This run uses the IHP SG13G2 PDK with a modified .lib file. The gates' delay, capacitance and power values were changed, so the results differ from those of the original IHP SG13G2. The other PDK files (.lef, .gds, wire RC) are unchanged.

## config.mk

```make
export PLATFORM = ihp-sg13g2
export DESIGN_NAME = uart_tx_frontend_flat
export DESIGN_NICKNAME = d
export VERILOG_FILES = /design/src/rtl/uart_pkg.sv /design/src/rtl/uart_tx_frontend_if.sv /design/src/rtl/uart_sync_fifo.sv /design/src/rtl/uart_tx_frontend.sv /design/src/flat_wrapper.sv
export SDC_FILE = /design/constraint.sdc
export NUM_CORES = 1
export LEC_CHECK = 0
export ABC_AREA = 1
export BUFFER_PORTS_ARGS = -buffer_cell sg13g2_buf_2
export CELL_PAD_IN_SITES_DETAIL_PLACEMENT = 2
export CELL_PAD_IN_SITES_GLOBAL_PLACEMENT = 2
export CORE_ASPECT_RATIO = 2
export CORE_UTILIZATION = 41
export CTS_BUF_LIST = sg13g2_buf_4
export DETAILED_ROUTE_END_ITERATION = 12
export LIB_FILES = /design/modified/sg13g2_stdcell_typ_1p20V_25C.lib
export PLACE_DENSITY_LB_ADDON = 0.1
export RECOVER_POWER = 50
export SYNTH_ARGS = -nofsm -noshare
export SYNTH_HDL_FRONTEND = slang
export SYNTH_HIERARCHICAL = 1
export SYNTH_SLANG_ARGS = --single-unit
```

## constraint.sdc

```tcl
create_clock -name clk_i -period 2.5 [get_ports clk_i]
set_clock_uncertainty 0.1 [all_clocks]
set_input_delay 0.25 -clock clk_i [delete_from_list [all_inputs] [get_ports clk_i]]
set_output_delay 0.25 -clock clk_i [all_outputs]
set_load 0.01 [all_outputs]
```

## src/rtl/uart_pkg.sv

```systemverilog
// uart_pkg: UART state type, divider floor and parity helper shared by tx and rx
package uart_pkg;
    typedef enum logic [2:0] {IDLE, START, DATA, PARITY, STOP} uart_tx_state_t;
    localparam int UART_DIV_MIN = 2;
    function automatic logic uart_parity(input logic [7:0] data, input logic odd);
        return (^data) ^ odd;
    endfunction
endpackage

```

## src/rtl/uart_tx_frontend_if.sv

```systemverilog
// uart_tx_frontend_if: byte valid/ready handshake into the transmitter
interface uart_tx_frontend_if;
    logic       tx_valid_i;
    logic [7:0] tx_data_i;
    logic       tx_ready_o;
    modport master (output tx_valid_i, output tx_data_i, input tx_ready_o);
    modport slave (input tx_valid_i, input tx_data_i, output tx_ready_o);
endinterface

```

## src/rtl/uart_sync_fifo.sv

```systemverilog
// uart_sync_fifo: power-of-two synchronous FIFO with occupancy count
module uart_sync_fifo #(
    parameter int WIDTH = 8,
    parameter int DEPTH = 4
) (
    input  logic                     clk_i,
    input  logic                     srst_n_i,
    input  logic                     i_push,
    input  logic [WIDTH-1:0]         i_data,
    input  logic                     i_pop,
    output logic [WIDTH-1:0]         o_data,
    output logic                     o_full,
    output logic                     o_empty,
    output logic [$clog2(DEPTH):0]   o_level
);
    localparam int AW = $clog2(DEPTH);
    localparam int LW = AW + 1;
    logic [WIDTH-1:0] r_mem [DEPTH];
    logic [AW-1:0]    r_wptr, r_rptr;
    logic [AW:0]      r_level;
    logic             w_push, w_pop;
    assign w_push  = i_push & ~o_full;
    assign w_pop   = i_pop & ~o_empty;
    assign o_full  = r_level == LW'(DEPTH);
    assign o_empty = r_level == '0;
    assign o_level = r_level;
    assign o_data  = r_mem[r_rptr];
    always_ff @(posedge clk_i) begin
        if (!srst_n_i) begin
            r_wptr  <= '0;
            r_rptr  <= '0;
            r_level <= '0;
        end else begin
            if (w_push) r_wptr <= r_wptr + AW'(1);
            if (w_pop) r_rptr <= r_rptr + AW'(1);
            r_level <= r_level + LW'(w_push) - LW'(w_pop);
        end
    end
    always_ff @(posedge clk_i) begin
        if (w_push) r_mem[r_wptr] <= i_data;
    end
endmodule

```

## src/rtl/uart_tx_frontend.sv

```systemverilog
// uart_tx_frontend: FIFO-buffered 8-bit LSB-first UART transmitter with runtime divider
module uart_tx_frontend import uart_pkg::*; #(
    parameter int FIFO_DEPTH = 4,
    parameter int DIV_WIDTH  = 16
) (
    input  logic                          clk_i,
    input  logic                          srst_n_i,
    input  logic [DIV_WIDTH-1:0]          div_i,
    input  logic                          parity_en_i,
    input  logic                          parity_odd_i,
    input  logic                          stop2_i,
    uart_tx_frontend_if.slave             s_if,
    output logic                          tx_o,
    output logic                          busy_o,
    output logic [$clog2(FIFO_DEPTH):0]   fifo_level_o
);
    uart_tx_state_t       r_state, w_state_n;
    logic [DIV_WIDTH-1:0] r_div, r_timer, w_div_clamped;
    logic [2:0]           r_bit, w_bit_n;
    logic [7:0]           r_shift, w_fifo_data;
    logic                 r_par_en, r_par, r_stop2, r_tx, r_rdy;
    logic                 w_tx_n, w_wrap, w_pop, w_full, w_empty;
    uart_sync_fifo #(.WIDTH(8), .DEPTH(FIFO_DEPTH)) u_fifo (
        .clk_i    (clk_i),
        .srst_n_i (srst_n_i),
        .i_push   (s_if.tx_valid_i & s_if.tx_ready_o),
        .i_data   (s_if.tx_data_i),
        .i_pop    (w_pop),
        .o_data   (w_fifo_data),
        .o_full   (w_full),
        .o_empty  (w_empty),
        .o_level  (fifo_level_o)
    );
    assign s_if.tx_ready_o = srst_n_i & r_rdy & ~w_full;
    assign busy_o          = ~w_empty | (r_state != IDLE);
    assign tx_o            = r_tx;
    assign w_div_clamped   = (div_i < DIV_WIDTH'(UART_DIV_MIN)) ? DIV_WIDTH'(UART_DIV_MIN) : div_i;
    assign w_wrap          = r_timer == r_div - DIV_WIDTH'(1);
    // tx_o is registered from the next-state decision so each bit edge is glitch-free
    always_comb begin
        w_state_n = r_state;
        w_bit_n   = r_bit;
        w_tx_n    = r_tx;
        w_pop     = 1'b0;
        case (r_state)
            IDLE: begin
                w_tx_n = w_empty;
                if (!w_empty) begin
                    w_pop     = 1'b1;
                    w_state_n = START;
                end
            end
            START: if (w_wrap) begin
                w_state_n = DATA;
                w_bit_n   = '0;
                w_tx_n    = r_shift[0];
            end
            DATA: if (w_wrap) begin
                if (r_bit == 3'd7) begin
                    w_state_n = r_par_en ? PARITY : STOP;
                    w_bit_n   = '0;
                    w_tx_n    = r_par_en ? r_par : 1'b1;
                end else begin
                    w_bit_n = r_bit + 3'd1;
                    w_tx_n  = r_shift[1];
                end
            end
            PARITY: if (w_wrap) begin
                w_state_n = STOP;
                w_bit_n   = '0;
                w_tx_n    = 1'b1;
            end
            STOP: if (w_wrap) begin
                if (r_stop2 && !r_bit[0]) w_bit_n = 3'd1;
                else begin
                    w_pop     = ~w_empty;
                    w_state_n = w_empty ? IDLE : START;
                    w_tx_n    = w_empty;
                end
            end
            default: w_state_n = IDLE;
        endcase
    end
    always_ff @(posedge clk_i) begin
        if (!srst_n_i) begin
            r_state <= IDLE;
            r_tx    <= 1'b1;
            r_bit   <= '0;
            r_timer <= '0;
            r_rdy   <= 1'b0;
        end else begin
            r_state <= w_state_n;
            r_tx    <= w_tx_n;
            r_bit   <= w_bit_n;
            r_timer <= (r_state == IDLE || w_wrap) ? '0 : r_timer + DIV_WIDTH'(1);
            r_rdy   <= 1'b1;
        end
    end
    // Frame configuration is captured at pop so mid-frame input changes wait for the next frame
    always_ff @(posedge clk_i) begin
        if (w_pop) begin
            r_shift  <= w_fifo_data;
            r_div    <= w_div_clamped;
            r_par_en <= parity_en_i;
            r_par    <= uart_parity(w_fifo_data, parity_odd_i);
            r_stop2  <= stop2_i;
        end else if (r_state == DATA && w_wrap) begin
            r_shift <= r_shift >> 1;
        end
    end
endmodule

```

## src/flat_wrapper.sv

```systemverilog
// flat-port wrapper written by rule: the top's interface ports become plain ports
module uart_tx_frontend_flat import uart_pkg::*;
#(
    parameter int FIFO_DEPTH = 4,
    parameter int DIV_WIDTH  = 16
)
  (clk_i, srst_n_i, div_i, parity_en_i, parity_odd_i, stop2_i, tx_o, busy_o, fifo_level_o, s_if_tx_valid_i, s_if_tx_data_i, s_if_tx_ready_o);
  uart_tx_frontend_if s_if_i ();
  input  logic clk_i;
  input  logic srst_n_i;
  input  logic [DIV_WIDTH-1:0] div_i;
  input  logic parity_en_i;
  input  logic parity_odd_i;
  input  logic stop2_i;
  output logic tx_o;
  output logic busy_o;
  output logic [$clog2(FIFO_DEPTH):0] fifo_level_o;
  input wire logic [$bits(s_if_i.tx_valid_i)-1:0] s_if_tx_valid_i;
  input wire logic [$bits(s_if_i.tx_data_i)-1:0] s_if_tx_data_i;
  output wire logic [$bits(s_if_i.tx_ready_o)-1:0] s_if_tx_ready_o;
  assign s_if_i.tx_valid_i = s_if_tx_valid_i;
  assign s_if_i.tx_data_i = s_if_tx_data_i;
  assign s_if_tx_ready_o = s_if_i.tx_ready_o;
  uart_tx_frontend #(.FIFO_DEPTH(FIFO_DEPTH), .DIV_WIDTH(DIV_WIDTH)) u_core (.clk_i(clk_i), .srst_n_i(srst_n_i), .div_i(div_i), .parity_en_i(parity_en_i), .parity_odd_i(parity_odd_i), .stop2_i(stop2_i), .s_if(s_if_i), .tx_o(tx_o), .busy_o(busy_o), .fifo_level_o(fifo_level_o));
endmodule
```

## ihp-sg13g2_excerpts/config.mk

```make
# From ihp-sg13g2/config.mk (excerpt)
# The design's config.mk overrides what is set with ?=.
export DONT_USE_CELLS += \
sg13g2_lgcp_1 \
sg13g2_sighold \
sg13g2_slgcp_1 \
sg13g2_dfrbp_2
export CORE_MARGIN ?= 17.5
export PLACE_DENSITY ?= 0.65
export MIN_ROUTING_LAYER    ?= Metal2
export MAX_ROUTING_LAYER    ?= Metal5
```

## ihp-sg13g2_excerpts/tech.lef

```lef
# From ihp-sg13g2/lef/sg13g2_tech.lef (excerpt)
LAYER Metal1
  TYPE ROUTING ;
  DIRECTION HORIZONTAL ;
  PITCH 0.42 ;
  WIDTH 0.16 ;
END Metal1
LAYER Metal2
  TYPE ROUTING ;
  DIRECTION VERTICAL ;
  PITCH 0.48 ;
  WIDTH 0.20 ;
END Metal2
LAYER Metal3
  TYPE ROUTING ;
  DIRECTION HORIZONTAL ;
  PITCH 0.42 ;
  WIDTH 0.20 ;
END Metal3
LAYER Metal4
  TYPE ROUTING ;
  DIRECTION VERTICAL ;
  PITCH 0.48 ;
  WIDTH 0.20 ;
END Metal4
LAYER Metal5
  TYPE ROUTING ;
  DIRECTION HORIZONTAL ;
  PITCH 0.42 ;
  WIDTH 0.20 ;
END Metal5
# From ihp-sg13g2/lef/sg13g2_stdcell.lef (excerpt)
SITE CoreSite
  CLASS CORE ;
  SIZE 0.48 BY 3.78 ;
END CoreSite
```

## ihp-sg13g2_excerpts/setRC.tcl

```tcl
# From ihp-sg13g2/setRC.tcl (excerpt)
# Resistance in kohm and capacitance in pF, per um of wire. Final timing uses extracted values instead.
set_layer_rc -layer Metal2 -resistance 2.53519E-03 -capacitance 1.69121E-04
set_layer_rc -layer Metal3 -resistance 1.54329E-03 -capacitance 1.82832E-04
set_layer_rc -layer Metal4 -resistance 6.31424E-04 -capacitance 1.66454E-04
set_layer_rc -layer Metal5 -resistance 6.84051E-04 -capacitance 8.57431E-05
set_wire_rc -signal -resistance 2.07259E-03 -capacitance 1.73072E-04
set_wire_rc -clock -resistance 2.48603E-03 -capacitance 1.44812E-04
```

## ihp-sg13g2_excerpts/modified/cells.lib

```liberty
/* modified .lib: these are not the original PDK's values */
/* An excerpt, not the whole library; the values are the modified ones that the flow read. Cells:
   for some kinds of gate, the type with the most total area after synthesis of the first run. Some
   cells of the worst setup path after synthesis of the first run are included. Delay tables are
   given for some arcs of that path, cut to the rows and columns near its slews and loads. Where
   several tables fit an arc's edges, the slowest sets its delay; tables that set no delay on this
   path are left out. The other tables are samples, cut to their first index points. Other cells,
   attributes and tables are omitted. */
/* /design/modified/sg13g2_stdcell_typ_1p20V_25C.lib (modified) */
library (sg13g2_stdcell_typ_1p20V_25C) {
  delay_model : table_lookup;
  capacitive_load_unit (1,pf);
  leakage_power_unit : "1pW";
  time_unit : "1ns";
  voltage_unit : "1V";
  nom_voltage : 1.2;
  power_lut_template (POWER_7x7ds1) {
    variable_1 : input_transition_time;
    variable_2 : total_output_net_capacitance;
  }
  lu_table_template (TIMING_DELAY_7x7ds1) {
    variable_1 : input_net_transition;
    variable_2 : total_output_net_capacitance;
  }
  power_lut_template (passive_POWER_7x1ds1) {
    variable_1 : input_transition_time;
  }
  cell (sg13g2_a21oi_1) {
    area : 9.072;
    cell_leakage_power : 202.624;
    pin (Y) {
      direction : "output";
      function : "!((A1*A2)+B1)";
      timing () {
        related_pin : "B1";
        timing_sense : negative_unate;
        timing_type : combinational;
        when : "(A1 * !A2)";
        cell_rise (TIMING_DELAY_7x7ds1) {
          index_1 ("0.0186, 0.0966");
          index_2 ("0.001, 0.0234");
          values ( \
            "0.0340739, 0.136969", \
            "0.0550351, 0.164102" \
          );
        }
      }
      internal_power () {
        related_pin : "B1";
        rise_power (POWER_7x7ds1) {
          index_1 ("0.0186, 0.0966");
          index_2 ("0.001, 0.0234");
          values ( \
            "0.0020284, 0.00243311", \
            "0.00197463, 0.00220801" \
          );
        }
      }
    }
    pin (A1) {
      direction : "input";
      capacitance : 0.00271253;
    }
    pin (A2) {
      direction : "input";
      capacitance : 0.00274454;
    }
    pin (B1) {
      direction : "input";
      capacitance : 0.00259046;
    }
  }
  cell (sg13g2_and3_1) {
    area : 12.7008;
    cell_leakage_power : 271.325;
    pin (X) {
      direction : "output";
      function : "(A*B*C)";
      timing () {
        related_pin : "A";
        timing_sense : positive_unate;
        timing_type : combinational;
        cell_fall (TIMING_DELAY_7x7ds1) {
          index_1 ("0.0186, 0.0966");
          index_2 ("0.001, 0.0234");
          values ( \
            "0.0434384, 0.0844992", \
            "0.0684333, 0.110554" \
          );
        }
      }
    }
    pin (A) {
      direction : "input";
      capacitance : 0.00185108;
    }
    pin (B) {
      direction : "input";
      capacitance : 0.00183552;
    }
    pin (C) {
      direction : "input";
      capacitance : 0.00184141;
    }
  }
  cell (sg13g2_buf_4) {
    area : 14.5152;
    pin (X) {
      direction : "output";
      function : "A";
      timing () {
        related_pin : "A";
        timing_sense : positive_unate;
        timing_type : combinational;
        cell_rise (TIMING_DELAY_7x7ds1) {
          index_1 ("0.0186, 0.0966");
          index_2 ("0.001, 0.0936, 0.156");
          values ( \
            "0.0637764, 0.131825, 0.171445", \
            "0.101306, 0.170419, 0.209832" \
          );
        }
      }
    }
    pin (A) {
      direction : "input";
      capacitance : 0.00307278;
    }
  }
  cell (sg13g2_buf_8) {
    area : 23.5872;
    cell_leakage_power : 810.447;
    pin (X) {
      direction : "output";
      function : "A";
    }
    pin (A) {
      direction : "input";
      capacitance : 0.0071096;
    }
  }
  cell (sg13g2_dfrbpq_1) {
    area : 48.9888;
    cell_leakage_power : 1046.56;
    pin (Q) {
      direction : "output";
      function : "IQ";
      timing () {
        related_pin : "CLK";
        timing_sense : non_unate;
        timing_type : rising_edge;
        cell_rise (TIMING_DELAY_7x7ds1) {
          index_1 ("0.0186, 0.0966");
          index_2 ("0.001, 0.0234");
          values ( \
            "0.140681, 0.1994", \
            "0.174495, 0.233732" \
          );
        }
      }
    }
    pin (CLK) {
      direction : "input";
      capacitance : 0.00199417;
      internal_power () {
        rise_power (passive_POWER_7x1ds1) {
          index_1 ("0.0186, 0.0966");
          values ( \
            "0.00718042, 0.00692933" \
          );
        }
      }
    }
    pin (D) {
      direction : "input";
      capacitance : 0.00102213;
    }
    pin (RESET_B) {
      direction : "input";
      capacitance : 0.0036624;
    }
    ff (IQ,IQN) {
      clear : "RESET_B'";
      clocked_on : "CLK";
      next_state : "D";
    }
  }
  cell (sg13g2_inv_1) {
    area : 5.4432;
    cell_leakage_power : 97.0249;
    pin (Y) {
      direction : "output";
      function : "!(A)";
      timing () {
        related_pin : "A";
        timing_sense : negative_unate;
        timing_type : combinational;
        cell_fall (TIMING_DELAY_7x7ds1) {
          index_1 ("0.0186, 0.0966, 0.174");
          index_2 ("0.001, 0.0234");
          values ( \
            "0.0165036, 0.059883", \
            "0.0329379, 0.0978155", \
            "0.0418376, 0.126073" \
          );
        }
      }
    }
    pin (A) {
      direction : "input";
      capacitance : 0.00232263;
    }
  }
  cell (sg13g2_mux2_1) {
    area : 18.144;
    cell_leakage_power : 332.558;
    pin (X) {
      direction : "output";
      function : "(!S*A0)+(S*A1)";
      timing () {
        related_pin : "A0";
        timing_sense : positive_unate;
        timing_type : combinational;
        cell_rise (TIMING_DELAY_7x7ds1) {
          index_1 ("0.0186, 0.0966, 0.174");
          index_2 ("0.001, 0.0234, 0.039");
          values ( \
            "0.0544337, 0.103091, 0.133675", \
            "0.0789026, 0.127789, 0.15844", \
            "0.0955535, 0.145055, 0.175805" \
          );
        }
      }
    }
    pin (A0) {
      direction : "input";
      capacitance : 0.00211322;
    }
    pin (A1) {
      direction : "input";
      capacitance : 0.0021923;
    }
    pin (S) {
      direction : "input";
      capacitance : 0.00383824;
    }
  }
  cell (sg13g2_nand2_1) {
    area : 7.2576;
    cell_leakage_power : 128.368;
    pin (Y) {
      direction : "output";
      function : "!(A*B)";
    }
    pin (A) {
      direction : "input";
      capacitance : 0.0023376;
    }
    pin (B) {
      direction : "input";
      capacitance : 0.00241228;
    }
  }
  cell (sg13g2_nand3_1) {
    area : 9.072;
    pin (Y) {
      direction : "output";
      function : "!(A*B*C)";
      timing () {
        related_pin : "A";
        timing_sense : negative_unate;
        timing_type : combinational;
        cell_fall (TIMING_DELAY_7x7ds1) {
          index_1 ("0.0186, 0.0966");
          index_2 ("0.001, 0.0234");
          values ( \
            "0.0470047, 0.19286", \
            "0.07428, 0.232277" \
          );
        }
      }
    }
    pin (A) {
      direction : "input";
      capacitance : 0.00233261;
    }
    pin (B) {
      direction : "input";
      capacitance : 0.00243769;
    }
    pin (C) {
      direction : "input";
      capacitance : 0.00241313;
    }
  }
  cell (sg13g2_nor2_1) {
    area : 7.2576;
    cell_leakage_power : 128.531;
    pin (Y) {
      direction : "output";
      function : "!(A+B)";
      timing () {
        related_pin : "B";
        timing_sense : negative_unate;
        timing_type : combinational;
        cell_fall (TIMING_DELAY_7x7ds1) {
          index_1 ("0.0186, 0.0966");
          index_2 ("0.001, 0.0234");
          values ( \
            "0.0265458, 0.0892261", \
            "0.0522678, 0.144935" \
          );
        }
      }
      internal_power () {
        related_pin : "B";
        rise_power (POWER_7x7ds1) {
          index_1 ("0.0186, 0.0966, 0.174");
          index_2 ("0.001, 0.0234, 0.039");
          values ( \
            "0.00221144, 0.00262507, 0.00262755", \
            "0.00212886, 0.0023743, 0.00240947", \
            "0.00228141, 0.00235241, 0.00237126" \
          );
        }
      }
    }
    pin (A) {
      direction : "input";
      capacitance : 0.00282783;
    }
    pin (B) {
      direction : "input";
      capacitance : 0.00271473;
    }
  }
  cell (sg13g2_o21ai_1) {
    area : 9.072;
    cell_leakage_power : 214.022;
    pin (Y) {
      direction : "output";
      function : "!((A1+A2)*B1)";
      timing () {
        related_pin : "A1";
        timing_sense : negative_unate;
        timing_type : combinational;
        cell_rise (TIMING_DELAY_7x7ds1) {
          index_1 ("0.0186, 0.0966");
          index_2 ("0.001, 0.0234, 0.039");
          values ( \
            "0.0828835, 0.277297, 0.41042", \
            "0.118232, 0.31748, 0.450953" \
          );
        }
      }
    }
    pin (A1) {
      direction : "input";
      capacitance : 0.00266352;
    }
    pin (A2) {
      direction : "input";
      capacitance : 0.00263907;
    }
    pin (B1) {
      direction : "input";
      capacitance : 0.00253561;
    }
  }
  cell (sg13g2_tiehi) {
    area : 7.2576;
    cell_leakage_power : 64.4534;
    pin (L_HI) {
      direction : "output";
      function : "1";
    }
  }
  cell (sg13g2_xnor2_1) {
    area : 14.5152;
    cell_leakage_power : 317.47;
    pin (Y) {
      direction : "output";
      function : "!(A^B)";
      timing () {
        related_pin : "B";
        timing_sense : positive_unate;
        timing_type : combinational;
        when : "A";
        cell_fall (TIMING_DELAY_7x7ds1) {
          index_1 ("0.0186, 0.0966, 0.174");
          index_2 ("0.001, 0.0234");
          values ( \
            "0.0575519, 0.130552", \
            "0.0831664, 0.158097", \
            "0.0997984, 0.175654" \
          );
        }
      }
    }
    pin (A) {
      direction : "input";
      capacitance : 0.00539692;
    }
    pin (B) {
      direction : "input";
      capacitance : 0.00488478;
    }
  }
}
```

The following results are with the modified .lib, not the original.
# Use of the excerpt's cells after synthesis of the first run
# synth_cell_usage
cell	count	total_area_um2
dfrbpq_1	92	4507.0
a21oi_1	84	762.0
nor2_1	76	551.6
xnor2_1	34	493.5
inv_1	80	435.5
nand2_1	53	384.7
mux2_1	13	235.9
and3_1	18	228.6
buf_8	6	141.5
nand3_1	13	117.9
o21ai_1	6	54.4
buf_4	1	14.5
tiehi	2	14.5
other types (18)	114	1206.3
all cells	592	9147.9

# Slew, load and delay along the worst setup path after synthesis of the first run
# No wires, ideal clock.
# synth_launch
kind	register -> register
launch_clock_arrival_ns	0.0000
# synth_arcs
cell	arc	edges	input_transition_ns	fanout	load_cap_pF	cell_delay_ns
dfrbpq_1	CLK->Q	rise->rise	0.0000	3	0.0103	0.1570
inv_1	A->Y	rise->fall	0.0476	2	0.0072	0.0368
and3_1	C->X	fall->fall	0.0279	1	0.0021	0.0552
buf_2	A->X	fall->fall	0.0146	5	0.0136	0.0684
and3_1	A->X	fall->fall	0.0304	1	0.0070	0.0582
buf_8	A->X	fall->fall	0.0246	5	0.0140	0.0634
nor2_1	B->Y	fall->rise	0.0190	1	0.0049	0.0710
xnor2_1	B->Y	rise->rise	0.0724	1	0.0024	0.0756
nand2_1	A->Y	rise->fall	0.0471	2	0.0049	0.0601
nor2_1	B->Y	fall->rise	0.0484	1	0.0019	0.0599
and3_1	B->X	rise->rise	0.0490	1	0.0018	0.0820
and3_1	A->X	rise->rise	0.0205	1	0.0018	0.0674
[... 2 more ...]	-	-	-	-	-	-
nand3_1	A->Y	rise->fall	0.0427	2	0.0050	0.0824
nand2_1	A->Y	fall->rise	0.0773	2	0.0059	0.0600
buf_4	A->X	rise->rise	0.0486	10	0.0266	0.0971
inv_1	A->Y	rise->fall	0.0400	1	0.0025	0.0244
a21oi_1	B1->Y	fall->rise	0.0156	4	0.0100	0.0746
nand2_1	B->Y	rise->fall	0.0840	3	0.0073	0.0909
inv_1	A->Y	fall->rise	0.0636	2	0.0052	0.0382
nor2_1	B->Y	rise->fall	0.0314	2	0.0048	0.0423
inv_1	A->Y	fall->rise	0.0518	1	0.0024	0.0277
nand2_1	A->Y	rise->fall	0.0207	1	0.0049	0.0504
xnor2_1	B->Y	fall->fall	0.0458	1	0.0026	0.0719
nor2_1	B->Y	fall->rise	0.0306	1	0.0010	0.0472
# synth_path_end
t_arrival_ns	1.7167
t_required_ns	2.2908
slack_ns	0.5741

The following results are with the modified .lib, not the original.
==> results of run 1 <==
[synth_stat cells, types with 4 or more instances]
library cell,number,area share
dfrbpq_1,92,0.49
a21oi_1,84,0.083
inv_1,80,0.048
nor2_1,76,0.060
nand2_1,53,0.042
xnor2_1,34,0.054
and3_1,18,0.025
nor2_2,18,0.021
nor3_1,18,0.018
mux2_1,13,0.026
nand3_1,13,0.013
nand4_1,11,0.013
nand2_2,10,0.012
and2_1,9,0.0089
a21oi_2,8,0.013
a22oi_1,8,0.0095
buf_8,6,0.015
nor2b_1,6,0.0060
o21ai_1,6,0.0060
buf_2,5,0.0050
buf_1,4,0.0032
[path summary, 6_finish.rpt]
check / startpoint / slack (ps) / cells after the start / to
max: u_core/r_div[1]$_SDFFCE_PN1P_ / 270 / 22 / u_core/u_fifo/o_level[2]$_SDFF_PN0_
min reg2reg: u_core/r_div[10]$_SDFFCE_PN0P_ / 160 / 1 / u_core/r_div[10]$_SDFFCE_PN0P_
max reg2reg: u_core/r_div[1]$_SDFFCE_PN1P_ / 270 / 22 / u_core/u_fifo/o_level[2]$_SDFF_PN0_
min: stop2_i / 50 / 2 / u_core/r_stop2$_DFFE_PP_
[final cells by class]
class	instances	area, µm²	area share
clock buffer	17	247	0.0241
timing repair buffer	58	481	0.0469
inverter	83	461	0.0449
multi-input combinational	399	3870	0.377
sequential	92	4510	0.439
clock inverter	4	21.8	0.00212
tie	92	668	0.0651
[state kept, by name, summed over array words and instances, names as in the netlist, 2 cells and up, named ones only]
name / count
u_core/r_bit: 3
u_core/r_div: 16
u_core/r_shift: 8
u_core/r_state: 3
u_core/r_timer: 16
u_core/u_fifo/o_level: 3
u_core/u_fifo/r_mem: 32
u_core/u_fifo/r_rptr: 2
u_core/u_fifo/r_wptr: 2
[per-layer routing]
| layer | track usage | part of all wire | vias to the layer above |
|---|---|---|---|
| Metal1 | - | - | 2212 |
| Metal2 | 0.238 | 0.67 | 1837 |
| Metal3 | 0.0880 | 0.32 | 47 |
| Metal4 | 0 | 0.015 | 0 |
| Metal5 | 0 | 0 | - |
[power groups by stage]
stage                     clock [mW]  sequential [mW]  combinational [mW]
after floorplan                    0             1.81                1.12
after global placement             0             1.86                1.47
after detailed placement           0             1.87                1.54
after CTS                      0.547             1.86                1.56
after global routing           0.599             1.89                1.75
final                          0.521             1.85                1.51
[placed cells by master (no fill, tap or decap), types with 11 or more instances in the layout]
cell      synthesis  routed
dfrbpq_1         92      92
tiehi             2      92
a21oi_1          84      85
nor2_1           76      85
inv_1            80      84
nand2_1          53      56
xnor2_1          34      34
buf_1             4      29
buf_2             5      28
nor3_1           18      20
and3_1           18      18
buf_4             1      17
nand3_1          13      13
mux2_1           13      13
nand4_1          11      11
[critical path, stage by stage (launching register included)]
cell and delay, ps:
dfrbpq_1 190, nor2_1 170, xnor2_1 110, nand2_1 60, a21oi_1 70, and2_1 70
nand2_1 70, nor2_1 80, and3_1 90, and3_1 80, and3_1 80, and3_1 100
nand3_1 100, nand2_1 140, inv_1 40, a21oi_1 100, nand2_1 120, inv_1 60
nand2_1 70, a21oi_1 100, inv_1 40, nand2b_1 40, and2_1 60
[repair_timing]
action / 4_1_cts / 5_1_grt
hold buffers: 1 / 0
endpoints found under the hold margin: 1 / 0
endpoints found under the setup margin: 0 / 0
[cell families after synthesis]
family                    Yosys count  synth area share
AOI/OAI and AO/OA                 106             0.111
xor gates and xnor gates           36            0.0571
buffers and inverters              99            0.0756
DFF                                92             0.493
muxes                              13            0.0258
other                               2           0.00159
and+or+nand+nor                   244             0.236
[stage by stage]
stage | setup WS [ps] | hold WS (ps) | area, µm² | utilization | cells
5_1_grt | 39.8 | 5.68 | 10300 | 0.469 | 745
6_report | 275 | 46.7 | 10300 | 0.469 | 745
4_1_cts | 257 | 27.9 | 10300 | 0.473 | 745
3_5_place_dp | 284 | 152 | 10000 | 0.460 | 723
2_1_floorplan | 574 | 141 | 9800 | - | 682
3_3_place_gp | 464 | 150 | 10000 | 0.460 | 723
==> impl_metrics.ini, run 1 <==
[sta]
finalSetupViolCount = 0
max_freq_mhz = 449
fin_tns_setup_ps = 0
rsz0062_at_grt = false
worstMarginPinSlew_ps = 460
timing.final.crit_share = 0.890
hold_violations = 0
drv_fanout = 1
period_needed_ps = 2230
slew_headroom = 0.816
drv_slew = 0

[finish]
nFillCells = 1497
nets = 773
drive_gt1_frac = 0.0966
syn2layout_area_growth_pct = 12.1
diodes = 0

[logic_synthesis]
synth_cells = 592
syn_area_mm2 = 0.00915
ys_types = 31
yosys_warnings = 5
ys_seq_elements = 92
synthFlopType = dfrbpq_1
avgSynthCellArea_um2 = 15.5
yosysSeqAreaShare = 0.493

[clocking]
root_buffer = buf_4
cts_max_level = 4
cts.path.max_buffers = 2
clock_sinks = 92
clkTransAtPathRegs_ps = 40
cts_made_buffers = 17
clock_latency_ps = 250
cts_resized = 0
cts_tree = done
postCtsSetupRepairBufs = 0

[worst_hold_path]
hold_path.class = in2reg

[status]
violations = max-fanout violations
status = finished, violations left

[global_routing]
grt_use_total = 0.0773
grt_pass1_wl_um = 30200
overflow = 0
grt_max_degree = 17
grt_antenna_before_repair = 0
grt_pass1_vias = 4453

[power_and_ir_drop]
report.power.total_mw = 3.89
p_per_area_mw_per_mm2 = 379
p_sw_mw = 1.37
peakVddDrop_v = 0.00421
p_leak_nw = 884
power_frac_seq = 0.476
p_comb_frac = 0.390
p_int_mw = 2.51
swShare = 0.353
p_clk_frac = 0.134

[detailed_routing]
metal3_wirelength_um = 5880
num_vias = 4096
dr.pass1.iters = 4
routedWlPerCell_um = 25.0
drc = 0
final_antenna_net_count = 0
drtIter0Drc = 193
metal4WireLength_um = 273
vias_per_cell = 5.50
wirelength_metal2_um = 12500
drt-total-wl_um = 18600

[floorplan]
start_util = 0.419
die_h_um = 246
die_w_um = 141
die-area_mm2 = 0.0346
core_mm2 = 0.0219
nWellTaps = 0
num_rows = 55
ios = 36

[setup_path]
worstSetupEndpointType = flop
arrival_ps = 2270
required_ps = 2550
start_kind = flop
worstSetupPathType = reg2reg
worstPathMaxFanout = 4

[placed_design]
place_congestion = 0.481
io_buffers = 35
dp_hpwl_um = 15400

[job]
maxCapViolCount = 0
Note: power is estimated with default switching activity, not from simulation.
==> inputs of run 2 (changes only) <==
- CELL_PAD_IN_SITES_DETAIL_PLACEMENT: 2 -> not set
- CELL_PAD_IN_SITES_GLOBAL_PLACEMENT: 2 -> not set
- CORE_UTILIZATION: 41 -> 55
- PLACE_DENSITY: not set -> 0.76
- PLACE_DENSITY_LB_ADDON: 0.1 -> not set
The following results are with the modified .lib, not the original.
==> run 2 against run 1 <==
The run still ends with max-fanout violations unresolved. Critical path depth did not move. Sequential power barely moved. Register-to-register slack improved by 60 ps. Clock power fell by 3%. Final cell count fell by 0.13%.
==> impl_metrics.ini, run 2 (same netlist as run 1, synthesis figures left out) <==
[power_and_ir_drop]
peakVddDrop_v = 0.00411
p_per_area_mw_per_mm2 = 369
p_leak_nw = 516

[clocking]
clock_sinks = 92
cts.path.max_buffers = 2
postCtsSetupRepairBufs = 0
cts_tree = done
cts_max_level = 4
clock_latency_ps = 250
root_buffer = buf_4
cts_made_buffers = 17
cts_resized = 0
clkTransAtPathRegs_ps = 40

[sta]
period_needed_ps = 2170
drv_slew = 0
fin_tns_setup_ps = 0
worstMarginPinSlew_ps = 382
finalSetupViolCount = 0
rsz0062_at_grt = false
timing.final.crit_share = 0.866
slew_headroom = 0.848
hold_violations = 0
drv_fanout = 1
max_freq_mhz = 462

[worst_hold_path]
hold_path.class = in2reg

[status]
violations = max-fanout violations
status = finished, violations left

[setup_path]
arrival_ps = 2210
worstSetupPathType = reg2reg
required_ps = 2540
crit_top_cell = nand2_1
cp_slowest_cell = dfrbpq_1
slowest_delay_ps = 180
reg2reg_slack_ps = 330
worstSetupEndpointType = flop
cp_num_buf_inv = 3
critical-path-top-delay-family = simple AND/OR/NAND/NOR gates
path_cells = nor2_1, xnor2_1, nand2_1, a21oi_1, and2_1, nand2_1, nor2_1, and3_1, and3_1, and3_1, and3_1, nand3_1, nand2_1, inv_1, a21oi_1, nand2_1, inv_1, nand2_1, a21oi_1, inv_1, nand2b_1, and2_1
start_kind = flop
worstPathMaxFanout = 4

[detailed_routing]
final_antenna_net_count = 0
vias_per_cell = 5.49
num_vias = 4088
drt-total-wl_um = 14700
drtIter0Drc = 181
dr.pass1.iters = 4
drc = 0
routedWlPerCell_um = 19.7

[global_routing]
overflow = 0
grt_pass1_vias = 3888
grt_max_degree = 17
grt_use_total = 0.0772
grt_antenna_before_repair = 0
grt_pass1_wl_um = 23900

[finish]
nets = 772
drive_gt1_frac = 0.102
regArea_mm2 = 0.00451
multi_input_area_mm2 = 0.00388
largest-register = u_core/u_fifo/r_mem
stdcell_count = 744
syn2layout_area_growth_pct = 12.1
layout_common_cells = dfrbpq_1 (92), tiehi (92), a21oi_1 (85)
reg_top3 = u_core/u_fifo/r_mem (32), u_core/r_div (16), u_core/r_timer (16)
diodes = 0
largest_reg_flops = 32
nFillCells = 873

[floorplan]
nWellTaps = 0
start_util = 0.568
die-area_mm2 = 0.0274
core_mm2 = 0.0161
die_h_um = 217
ios = 36
die_w_um = 126
num_rows = 47

[placed_design]
io_buffers = 35
dp_hpwl_um = 12000
placedCellCount = 722
place_congestion = 0.476

[job]
maxCapViolCount = 0
## run 2: cell types whose count changed in the layout (fill, tap and decap cells not counted), sizes merged
cell / change
buf: -1
## run 2: repair_timing
item	in CTS	in global routing
hold endpoints to repair	1	0
endpoints found under the setup margin	0	0
hold buffers	1	0
## run 2: area by class of cell
| class | instances | area share |
|---|---|---|
| Tie cell | 92 | 0.0651 |
| Clock inverter | 4 | 0.00212 |
| Inverter | 83 | 0.0449 |
| Sequential cell | 92 | 0.439 |
| Multi-Input combinational cell | 399 | 0.378 |
| Clock buffer | 17 | 0.0241 |
| Timing Repair Buffer | 57 | 0.0465 |
## run 2: layer usage
layer	wire length, µm	share of wire	track usage	up-vias
Metal2	9150	0.62	0.231	1779
Metal5	0	0	0	-
Metal1	-	-	-	2210
Metal4	583	0.040	0	0
Metal3	4930	0.34	0.0933	99
## run 2: final timing paths
kind,start,end,depth (start not counted)
worst max-delay path,u_core/r_div[1]$_SDFFCE_PN1P_,u_core/u_fifo/o_level[2]$_SDFF_PN0_,22
worst min-delay path,parity_en_i,u_core/r_par_en$_DFFE_PP_,2
worst min register to register,u_core/r_div[12]$_SDFFCE_PN0P_,u_core/r_div[12]$_SDFFCE_PN0P_,1
worst max register to register,u_core/r_div[1]$_SDFFCE_PN1P_,u_core/u_fifo/o_level[2]$_SDFF_PN0_,22
## run 2: worst register-to-register path, stage by stage, from the launching register on
cell,delay (ps)
dfrbpq_1,180
nor2_1,150
xnor2_1,110
nand2_1,70
a21oi_1,60
and2_1,70
nand2_1,60
nor2_1,70
and3_1,90
and3_1,80
and3_1,70
and3_1,100
nand3_1,110
nand2_1,150
inv_1,50
a21oi_1,100
nand2_1,110
inv_1,50
nand2_1,60
a21oi_1,80
inv_1,40
nand2b_1,40
and2_1,60
## run 2: where the power goes
group          switching (mW)  internal [mW]
registers               0.158           1.69
logic                   0.840          0.595
clock network           0.268          0.237
## run 2: per-stage QoR
stage / cell area, µm² / utilization / worst slack, ps / hold WS, ps / power (mW)
after floorplan: 9800 / - / 574 / 141 / 2.93
after global placement: 10000 / 0.623 / 515 / 150 / 3.24
after detailed placement: 10000 / 0.623 / 371 / 153 / 3.30
after CTS: 10300 / 0.641 / 350 / 30.2 / 3.83
after global routing: 10300 / 0.636 / 124 / 8.46 / 4.08
final: 10300 / 0.636 / 335 / 50.4 / 3.78
